<file path="config.mk">
export PLATFORM = asap7
export DESIGN_NAME = div_iter_16
export DESIGN_NICKNAME = d
export VERILOG_FILES = /design/src/rtl/div_iter_16.sv
export SDC_FILE = /design/constraint.sdc
export NUM_CORES = 1
export LEC_CHECK = 0
export ABC_AREA = 1
export BUFFER_PORTS_ARGS = -buffer_cell BUFx2_ASAP7_75t_R
export CORE_ASPECT_RATIO = 0.5
export CORE_MARGIN = 1
export CORE_UTILIZATION = 25
export CORNER = BC
export DETAILED_ROUTE_END_ITERATION = 16
export PLACE_DENSITY = 0.54
export SLEW_MARGIN = 15
export SYNTH_ARGS = -nofsm -noshare
export SYNTH_HDL_FRONTEND = slang
export SYNTH_SLANG_ARGS = --single-unit
</file>
<file path="constraint.sdc">
# times in ps, capacitances in fF
create_clock -name clk -period 320 [get_ports clk]
set_input_delay 16 -clock clk [delete_from_list [all_inputs] [get_ports clk]]
set_output_delay 16 -clock clk [all_outputs]
set_load 3 [all_outputs]
</file>
<file path="src/rtl/div_iter_16.sv">
// Iterative unsigned divider: restoring shift-subtract, one quotient bit per clock.
// A start accepted at edge N yields a held quotient/remainder with o_valid after edge N+16.
module div_iter_16 #(
  parameter int WIDTH = 16
) (
  input  logic             clk,
  input  logic             rst,
  input  logic             i_start,
  input  logic [WIDTH-1:0] i_dividend,
  input  logic [WIDTH-1:0] i_divisor,
  output logic             o_busy,
  output logic             o_valid,
  output logic [WIDTH-1:0] o_quotient,
  output logic [WIDTH-1:0] o_remainder
);

  localparam int CW = $clog2(WIDTH);

  typedef enum logic [1:0] {IDLE, RUN, DONE} state_t;

  state_t           state, state_next;
  logic [CW-1:0]    cnt;
  logic [WIDTH-1:0] dividend_reg, divisor_reg, rem_reg, quo_reg;
  logic [WIDTH:0]   trial;
  logic             take, accept, last;
  logic [WIDTH-1:0] rem_next, quo_next;

  assign accept = i_start && (state != RUN);
  assign last   = (state == RUN) && (cnt == '0);

  // One reused stage: 17-bit trial so divisors >= 0x8000 compare correctly.
  always_comb begin
    // NOTE: every always_comb output gets a default first so no latch is inferred.
    trial    = {rem_reg, dividend_reg[cnt]};
    take     = (trial >= {1'b0, divisor_reg});
    rem_next = take ? (trial[WIDTH-1:0] - divisor_reg) : trial[WIDTH-1:0];
    quo_next = quo_reg;
    quo_next[cnt] = take;
  end

  always_comb begin
    state_next = state;
    case (state)
      IDLE:    if (accept) state_next = RUN;
      RUN:     if (cnt == '0) state_next = DONE;
      DONE:    if (accept) state_next = RUN;
      default: state_next = IDLE;
    endcase
  end

  // NOTE: sequential state uses non-blocking assignments so all registers update together.
  always_ff @(posedge clk or posedge rst) begin
    if (rst) state <= IDLE;
    else     state <= state_next;
  end

  always_ff @(posedge clk or posedge rst) begin
    if (rst) begin
      cnt          <= '0;
      dividend_reg <= '0;
      divisor_reg  <= '0;
      rem_reg      <= '0;
      quo_reg      <= '0;
      o_quotient   <= '0;
      o_remainder  <= '0;
    end else if (accept) begin
      cnt          <= CW'(WIDTH - 1);
      dividend_reg <= i_dividend;
      divisor_reg  <= i_divisor;
      rem_reg      <= '0;
      quo_reg      <= '0;
    end else if (state == RUN) begin
      cnt     <= cnt - CW'(1);
      rem_reg <= rem_next;
      quo_reg <= quo_next;
      if (last) begin
        // A zero divisor would otherwise yield all-ones; force the defined 0/0 result.
        o_quotient  <= (divisor_reg == '0) ? '0 : quo_next;
        o_remainder <= (divisor_reg == '0) ? '0 : rem_next;
      end
    end
  end

  assign o_busy  = (state == RUN);
  assign o_valid = (state == DONE);

endmodule

</file>
==> impl_results.md, run 1 <==
* F_max at about 3200 MHz
* Highest-delay cell along the critical path: DFFASRHQNx1
* Fin. Hold Viols at 0
* Final min period at 313.7 ps
* LEAKAGE at between 50 and 60 nW
* Core Area at 355.8 µm²
* Largest net degree at the start of global routing at between 40 and 50
* Worst slew margin at about half
* Async SR Flop Fraction at 100.0%
* Vias/cell at 6.377
* Gp weighted congestion at roughly 0.55
* Final Setup Violations at 0
* Max incr delay on CP at approximately 47 ps
* Run status: completed
* DIE HEIGHT at roughly 15 µm
* CTS Buffer Depth at 2
* GRT Util Overall at about 5.5%
* Max Cap Viol at 0
* Pwr/cell area at about 36000 nW/µm²
* Synthesized netlist cell count at 631
* Worst vdd ir at about 9.5 mV
* Full die area at roughly 450 µm²
* Root Driver: BUFx8
* Register bit total from synthesis at a little over 100
* Grt M4 use at between 1 and 1.5%
* Core Util, Final at between 30% and 40%
* Worst-skew pair later-pin latency at 44 ps
* CTS Buf Count at 9
* Critical Path RT at 348 ps
* Vias post-DR at 6460
* Cell taking the most area after synthesis: DFFASRHQNx1
* Min-Delay Path Class: input pin to async pin
* Reg2reg start: cnt[0]$_DFFE_PP0P_
* Synth warn at 1
* Worst-path clk slew at 15 ps
* Ranking of synthesized cells by area: DFFASRHQNx1, NOR2x1, AO21x1
* 1st-iter DRT viols at ~150
* Post-synth top flop: DFFASRHQNx1
* Slew @ Worst Pin at 161.4 ps
* H-tree depth at 3
* Post-synth top area share at between 40 and 50%
* Number of global-route vias before repair at between 6000 and 7000
* Final Cycle Share at 98.05%
* Critical path launch point type: register
* Worst path depth at 16
* M3 GRT Util at 11.66%
* Crit path kind: register to register
* RSZ-0062 raised after global routing: yes
* GRT M2 Usage at around an eighth
* DP HPWL at roughly 1.5 mm
* Gr ovfl total at 0
* Clk_skew at between 3 and 4 ps
* CTS tree: built
* Area Overhead vs Synth at 24.14%
* Unique cell type count in the Yosys netlist at 39
* Die Wd at 28.92 µm
* Grt peak-use layer: M2
* CP Capture Type: register
* Cell family with most CP delay: compound AO/OA/AOI/OAI gates
* Final Cell Area at 112.5 µm²
* Num ports at 69
* Crit-path cells: BUFx6f -> INVx4 -> AND2x4 -> NAND2x1 -> NAND3x1 -> NAND2x1 -> OAI21x1 -> FAx1 -> INVx1 -> AO21x2 -> AO21x2 -> AO21x1 -> AO21x1 -> XOR2x2 -> OAI21x1 -> OAI21x1
* Post-DR wirelength/cell at roughly 1.9 µm
* Buf+Inv Stages, Crit Path at 3
* Global-route wire length before repair at approximately 3.2 mm
* WL M3 at just over 1 mm
* Sequential fraction of the synthesis area at between 40% and 50%
* Clock sink count at roughly 100
* Critical-path maximum fanout at 6
* Most used cell along the critical path: OAI21x1
* Port Buffer Count at 68
* Row Count at 49
* DP Area at approximately 100 µm²
* Worst r2r path cells at 16
* Antenna viol nets, final at 0
* Starting Density at about a quarter
* Final #Nets at around 920
* Ant diodes at 0
* Syn avg cell area at ~0.14 µm²
* Post-Route WL at around 2.0 mm
* Cell area after synthesis at about 91 µm²
* DRC viols at 0
* Crit path DAT at roughly 340 ps
* Detailed Routing Iterations Pass 1 at 3
* Share of cells above drive strength 1 at between 20% and 30%
* Routed M4 length at 86 µm
* Worst Setup SP: cnt[0]$_DFFE_PP0P_
* Max Transition Viols Final at 0
* Post-route M2 wirelength at 787 µm
[cells by family (layout without fill, tap and decap cells)]
family | Yosys count | count (layout) | share of synthesized area, %
other cells | 1 | 102 | 0.04828
compound gates | 192 | 192 | 23.66
simple gates | 191 | 191 | 20.98
fa+ha+maj | 3 | 3 | 0.5150
buf+inv | 115 | 273 | 7.338
xor+xnor | 27 | 27 | 4.780
flops | 102 | 102 | 42.68
[cells in the final DEF, fill, tap and decap left out, drive strengths merged, types with 2 or more instances in the layout]
| cell | Yosys | final |
|---|---|---|
| MAJ | 2 | 2 |
| AND4 | 2 | 2 |
| OAI21 | 53 | 53 |
| OAI22 | 32 | 32 |
| TIEHI | 1 | 102 |
| OR5 | 2 | 2 |
| OR2 | 11 | 11 |
| AOI221 | 2 | 2 |
| NAND2 | 26 | 26 |
| NOR3 | 4 | 4 |
| INV | 85 | 87 |
| AND2 | 20 | 20 |
| NAND3 | 21 | 21 |
| DFFASRHQN | 102 | 102 |
| XNOR2 | 10 | 10 |
| AOI21 | 28 | 28 |
| AND3 | 17 | 17 |
| XOR2 | 17 | 17 |
| BUF | 30 | 185 |
| OR4 | 2 | 2 |
| AO21 | 73 | 73 |
| NOR2 | 85 | 85 |
[metrics by stage]
step,power (mW),std cells,setup TNS (ps),setup WS [ps],hold slack (ps)
floorplan,3.256,732,0,6.890,18.92
global placement,3.592,918,-5.290,-2.788,30.84
detailed placement,3.607,918,-12.28,-6.333,30.99
CTS,3.996,1003,0,1.421,4.998
global route,4.184,1013,-6.371,-3.231,4.325
finish,4.022,1013,0,6.253,4.362
[metal layers]
layer / vias to the layer above / share of wire [%]
M1: 2474 / -
M2: 3690 / 40
M3: 227 / 52
M4: 69 / 4.4
M5: 0 / 3.6
M6: 0 / 0
M7: - / 0
[timing repair]
item / 4_1_cts / 5_1_grt
setup endpoints to repair: 14 / 46
pin swaps: 0 / 12
gates resized for setup: 1 / 2
hold buffers: 66 / 0
hold endpoints to repair: 34 / 0
setup buffers: 3 / 10
[worst register-to-register path, stage by stage (launching register included)]
cell         delay [ps]
DFFASRHQNx1          47
BUFx6f               18
INVx4                10
AND2x4               19
NAND2x1              12
NAND3x1              10
NAND2x1              14
OAI21x1              13
FAx1                 19
INVx1                14
AO21x2               22
AO21x2               21
AO21x1               19
AO21x1               17
XOR2x2               24
OAI21x1              10
OAI21x1              11
[report_power, final]
| part | total, mW | switching (mW) | internal (mW) |
|---|---|---|---|
| logic | 2.63 | 1.44 | 1.19 |
| clock network | 0.388 | 0.181 | 0.206 |
| registers | 1.01 | 0.227 | 0.781 |
| total | 4.02 | 1.85 | 2.17 |
[cells in the mapped netlist (3+ instances only)]
master       count
BUFx2           22
BUFx3            3
NAND2x1         24
INVx1           81
AND2x2          19
NOR3x1           4
AO21x1          73
DFFASRHQNx1    102
NOR2x1          84
XNOR2x2         10
OAI22x1         32
OR2x2           11
AND3x1          17
OAI21x1         53
NAND3x1         20
XOR2x2          17
AOI21x1         28
[area by class of cell]
type / count / area, µm²
Fill cell: 1683 / 243.3
Clock inverter: 3 / 0.5540
Tie cell: 102 / 4.461
Tap cell: 123 / 3.587
Timing Repair Buffer: 172 / 13.59
Multi-Input combinational cell: 413 / 45.33
Inverter: 85 / 3.893
Clock buffer: 13 / 2.391
Sequential cell: 102 / 38.67
[worst paths after layout]
path	endpoint	slack, ps
setup reg to reg	rem_reg[10]$_DFFE_PP0P_	6
max in group asynchronous	dividend_reg[14]$_DFFE_PP0P_	228
min in group clk	divisor_reg[14]$_DFFE_PP0P_	6
hold / removal	o_remainder[12]$_DFFE_PP0P_	4
hold reg to reg	o_quotient[4]$_DFFE_PP0P_	40
setup / recovery	rem_reg[10]$_DFFE_PP0P_	6
No activity file was read; power rests on OpenSTA's default activity.
==> inputs of run 2 (changes only) <==
PLACE_DENSITY = 0.52   (was 0.54)
clock period = 360 ps   (was 320 ps; I/O delays follow)
==> impl_results.md, run 2 (synthesis gave the netlist of run 1 again) <==
* CP Capture Type: register
* Core Area at 355.8 µm²
* Area Overhead vs Synth at 21.39%
* Starting Density at 25.47%
* Switch Pwr at 1.618 mW
* Reg power frac at a little over a quarter
* LEAKAGE at 51.08 nW
* Final min period at 341.3 ps
* Max incr delay on CP at between 60 and 70 ps
* Gr ovfl total at 0
* GRT M2 Usage at a little under an eighth
* Buf+Inv Stages, Crit Path at 2
* CTS Buf Count at 9
* Post-route worst setup slack at 18.74 ps
* CTS Buffer Depth at 2
* Grt M4 use at 1.331%
* Global-route wire length before repair at a little over 3 mm
* DRC viols at 0
* Core Util, Final at 30.91%
* Detailed Routing Iterations Pass 1 at 4
* GRT Util Overall at about 5.3%
* F_max at roughly 3000 MHz
* Most frequent cells in the layout: BUFx2, DFFASRHQNx1, TIEHIx1
* Slew @ Worst Pin at around 440 ps
* Max Transition Viols Final at 73
* Root Driver: BUFx8
* TNS Setup at 0 ps
* Worst slew margin at -37.09%
* Worst-path clk slew at approximately 16 ps
* Pwr/cell area at 31500 nW/µm²
* Reg2Reg Setup Slack at about 19 ps
* Worst vdd ir at about 6.5 mV
* Antenna viol nets, final at 0
* Run status: complete, but fails checks
* Vias post-DR at 6380
* Fin. Hold Viols at 0
* Clock sink count at ~100
* Crit path DAT at 369 ps
* Vias/cell at between 6 and 7
* Placed Instances at around 900
* Post-Route WL at about 1.9 mm
* Layout fillers at 1707
* Crit path kind: register to register
* Hold bufs inserted after CTS at 69
* Cell family with most CP delay: compound AO/OA/AOI/OAI gates
* Gp weighted congestion at approximately 0.56
* Number of global-route vias before repair at between 6000 and 7000
* FF-to-FF End: o_remainder[10]$_DFFE_PP0P_
* Reg2reg start: cnt[0]$_DFFE_PP0P_
* Highest-delay cell along the critical path: DFFASRHQNx1
* Worst path depth at 15
* Critical Path RT at roughly 390 ps
* Row Count at roughly 50
* Crit-path cells: INVx4 -> AND2x4 -> NAND2x1 -> NAND3x1 -> NAND2x1 -> OAI21x1 -> FAx1 -> INVx1 -> AO21x1 -> AO21x1 -> AO21x1 -> AO21x1 -> XOR2x2 -> OAI21x1 -> OAI21x1
* Min-Delay Path Class: input pin to async pin
* Commonest non-fill, non-tap cell in the layout: BUFx2
* Final #Nets at approximately 900
* Post-CTS Setup Inserts at 0
* DP HPWL at 1.413 mm
* Failing checks: max-slew violations
* Clk_skew at around 4.5 ps
* Worst setup path end: o_remainder[10]$_DFFE_PP0P_
* Share of cells above drive strength 1 at between 20% and 30%
* Num ports at approximately 70
* Grt peak-use layer: M2
* Die Wd at 28.92 µm
* Worst Setup SP: cnt[0]$_DFFE_PP0P_
* RSZ-0062 raised after global routing: no
* Sw frac at 46.70%
* Critical path launch point type: register
* Largest net degree at the start of global routing at approximately 100
* CTS tree: built
* Comb pwr share at between 60% and 70%
* M3 GRT Util at ~11%
* Critical-path maximum fanout at 8
* FF/Latch Area at about 39 µm²
* Resized Gates After CTS at 0
* Internal power at ~1.8 mW
* H-tree depth at 3
* Worst-skew pair later-pin latency at 45 ps
* Most used cell along the critical path: AO21x1
* Clock share of power at 8.9%
* Final Setup Violations at 0
* Final Cycle Share at ~95%
* Post-DR wirelength/cell at 1.928 µm
* Worst r2r path cells at 15
* 1st-iter DRT viols at about 140
* Ant diodes at 0
* DIE HEIGHT at 15.46 µm
* Max Cap Viol at 0
* Post-placement setup slack at between 20 and 25 ps
* Final non-filler cell total at slightly below 1000
* Multi-input gate area at approximately 45 µm²
* Full die area at between 400 and 500 µm²
* Port Buffer Count at 68
[run 2: worst min-delay path by stage]
stage                         from                            to  slack, ps
finish                         rst   o_remainder[13]$_DFFE_PP0P_          7
global route                   rst   o_remainder[14]$_DFFE_PP0P_          5
CTS                  i_dividend[9]   dividend_reg[9]$_DFFE_PP0P_          6
detailed placement             rst   o_remainder[13]$_DFFE_PP0P_         19
global placement               rst   o_remainder[13]$_DFFE_PP0P_         19
floorplan           i_dividend[10]  dividend_reg[10]$_DFFE_PP0P_         21
[run 2: layout make-up]
| type | count | area share, % |
|---|---|---|
| Clock buffer | 11 | 1.803 |
| Clock inverter | 3 | 0.4773 |
| Sequential cell | 102 | 35.16 |
| Tap cell | 123 | 3.261 |
| Tie cell | 102 | 4.057 |
| Inverter | 85 | 3.540 |
| Multi-Input combinational cell | 413 | 41.19 |
| Timing Repair Buffer | 153 | 10.51 |
[run 2: power by group through the flow]
| stage | combinational, mW | clock (mW) | sequential, mW |
|---|---|---|---|
| 6_report | 2.24 | 0.307 | 0.919 |
| 5_1_grt | 2.35 | 0.324 | 0.934 |
| 4_1_cts | 2.26 | 0.313 | 0.921 |
| 3_5_place_dp | 2.24 | 0 | 0.930 |
| 3_3_place_gp | 2.23 | 0 | 0.931 |
| 2_1_floorplan | 2.02 | 0 | 0.876 |
[run 2: metal layers]
metal,up-vias,wire [µm],part of all wire [%]
M7,-,0,0
M6,0,0,0
M5,0,72,3.8
M4,82,85,4.4
M3,231,987,52
M2,3633,768,40
M1,2434,-,-
[run 2: per-stage QoR]
step	hold WS (ps)	cell area (µm²)	power, mW
5_1_grt	5.119	110.0	3.603
3_5_place_dp	18.53	102.4	3.167
6_report	6.735	110.0	3.464
4_1_cts	6.495	110.0	3.492
3_3_place_gp	18.74	102.4	3.160
2_1_floorplan	20.92	95.02	2.895
[run 2: worst min-delay path: cells and delay by family]
family | cells | cell delay [ps]
buffers and inverters | 5 | 54
==> inputs of run 3 (changes only) <==
CORE_UTILIZATION = 30   (was 25)
PLACE_DENSITY = 0.58   (was 0.52)
==> impl_results.md, run 3 (synthesis gave the netlist of run 1 again) <==
* Crit-path cells: INVx4 -> AND2x4 -> NAND2x1 -> NAND3x1 -> NAND2x1 -> OAI21x1 -> FAx1 -> INVx1 -> AO21x1 -> AO21x1 -> AO21x1 -> AO21x1 -> XOR2x2 -> OAI21x1 -> OAI21x1
* 1st-iter DRT viols at 106
* Detailed Routing Iterations Pass 1 at 3
* Highest-delay cell along the critical path: DFFASRHQNx1
* Full die area at approximately 380 µm²
* Most frequent cells in the layout: BUFx2, DFFASRHQNx1, TIEHIx1
* Final min period at approximately 340 ps
* Clock share of power at a little under a tenth
* Die Wd at approximately 27 µm
* Post-route M2 wirelength at 730 µm
* Hold slack at ~3.1 ps
* FF/Latch Area at roughly 39 µm²
* Port Buffer Count at around 70
* Vias/cell at between 6 and 7
* Multi-input gate area at about 45 µm²
* LEAKAGE at ~51 nW
* RSZ-0062 raised after global routing: no
* Internal power at around 1.9 mW
* Root Driver: BUFx8
* Number of global-route vias before repair at about 6400
* Gr ovfl total at 0
* Vias post-DR at around 6400
* Max Cap Viol at 0
* Final #Nets at between 900 and 1000
* Row Count at 45
* Worst-path clk slew at about 15 ps
* CTS tree: built
* DRC viols at 0
* Area Overhead vs Synth at 20.97%
* DIE HEIGHT at between 10 and 15 µm
* Most used cell along the critical path: AO21x1
* Critical path launch point type: register
* Comb pwr share at about 64%
* Final Cycle Share at between 90% and 100%
* Global-route wire length before repair at around 3.1 mm
* Ant diodes at 0
* Num ports at 69
* H-tree depth at 3
* Final Cell Area at 109.6 µm²
* Post-Route WL at 1.846 mm
* Worst slew margin at 58.66%
* Antenna viol nets, final at 0
* Sw frac at 46.57%
* Starting Density at between 30% and 40%
* CTS Buffer Depth at 2
* Cell family with most CP delay: compound AO/OA/AOI/OAI gates
* Gp weighted congestion at 0.5490
* Reg power frac at roughly a quarter
* TNS Setup at 0 ps
* Switch Pwr at roughly 1.6 mW
* Crit path kind: register to register
* Final Setup Violations at 0
* Max Transition Viols Final at 0
* Worst-skew pair later-pin latency at 44 ps
* DP Area at just over 100 µm²
* Slew @ Worst Pin at roughly 130 ps
* Critical Path RT at just under 400 ps
* Pwr/cell area at roughly 32000 nW/µm²
* Largest net degree at the start of global routing at 72
* Max incr delay on CP at 67 ps
* Clock sink count at 102
* Post-CTS Setup Inserts at 0
* Layout fillers at approximately 1500
* Final Power at roughly 3.5 mW
* Core Area at between 200 and 300 µm²
* Buf+Inv Stages, Crit Path at 2
* Critical-path maximum fanout at 8
* Share of cells above drive strength 1 at between 20% and 30%
* CTS Buf Count at 9
* Crit path DAT at ~370 ps
* Routed M4 length at a little over 100 µm
* Worst vdd ir at 7.172 mV
* Clk_skew at between 3 and 4 ps
* GRT Util Overall at around 6.2%
* Min-Delay Path Class: input pin to register
* Fin. Hold Viols at 0
* Post-DR wirelength/cell at between 1.5 and 2 µm
* DP HPWL at 1.384 mm
* F_max at about 2900 MHz
* Run status: completed
* Commonest non-fill, non-tap cell in the layout: BUFx2
* WL M3 at about 950 µm
* CP Capture Type: register
[run 3: changes by cell type in the layout (fill, tap and decap cells not counted), sizes merged]
| cell | delta |
|---|---|
| CKINVDC | +1 |
| BUF | +2 |
[run 3: what timing repair did]
item / CTS / global route
hold buffers: 66 / 0
setup endpoints to repair: 0 / 0
resized for setup: 0 / 0
hold endpoints to repair: 41 / 0
[run 3: final cells by class]
cell class / instances / share of cell area [%]
multi-input combinational: 413 / 41.33
sequential: 102 / 35.28
timing repair buffer: 154 / 10.72
tie: 102 / 4.071
inverter: 85 / 3.552
tap: 90 / 2.395
clock buffer: 12 / 1.876
clock inverter: 4 / 0.7716
[run 3: tightest hold or removal path, delay by kind of cell]
kind | cells | cell delay [ps]
buffers and inverters | 2 | 25
AO/OA/AOI/OAI | 1 | 15
[run 3: path summary, 6_finish.rpt]
path / startpoint / end / slack, ps / cells after the start
setup reg to reg: cnt[0]$_DFFE_PP0P_ / o_remainder[10]$_DFFE_PP0P_ / 19 / 15
setup / recovery: cnt[0]$_DFFE_PP0P_ / o_remainder[10]$_DFFE_PP0P_ / 19 / 15
hold / removal: i_start / state[0]$_DFFE_PP0P_ / 3 / 3
min in group asynchronous: rst / o_remainder[13]$_DFFE_PP0P_ / 7 / 3
max in group asynchronous: rst / dividend_reg[10]$_DFFE_PP0P_ / 270 / 4
hold reg to reg: o_quotient[11]$_DFFE_PP0P_ / o_quotient[11]$_DFFE_PP0P_ / 40 / 1
[run 3: power by group through the flow]
stage          combinational (mW)  sequential, mW  clock, mW
2_1_floorplan                2.02           0.876          0
3_3_place_gp                 2.23           0.933          0
3_5_place_dp                 2.24           0.935          0
4_1_cts                      2.26           0.926      0.325
5_1_grt                      2.35           0.939      0.336
6_report                     2.24           0.920      0.318
[run 3: through the flow]
step                worst slack, ps  util (%)  instances
floorplan                     46.89         -        732
global route                  7.304     36.79        962
global placement              27.05     34.20        880
detailed placement            22.57     34.20        880
finish                        18.65     36.79        962
CTS                           18.82     36.79        962
[run 3: layer usage]
layer / up-vias / GRT usage [%] / share of wire (%)
M7: - / 0 / 0
M6: 0 / 0 / 0
M5: 0 / 1.861 / 3.6
M4: 75 / 1.528 / 5.5
M3: 212 / 12.98 / 51
M2: 3642 / 13.56 / 40
M1: 2438 / - / -
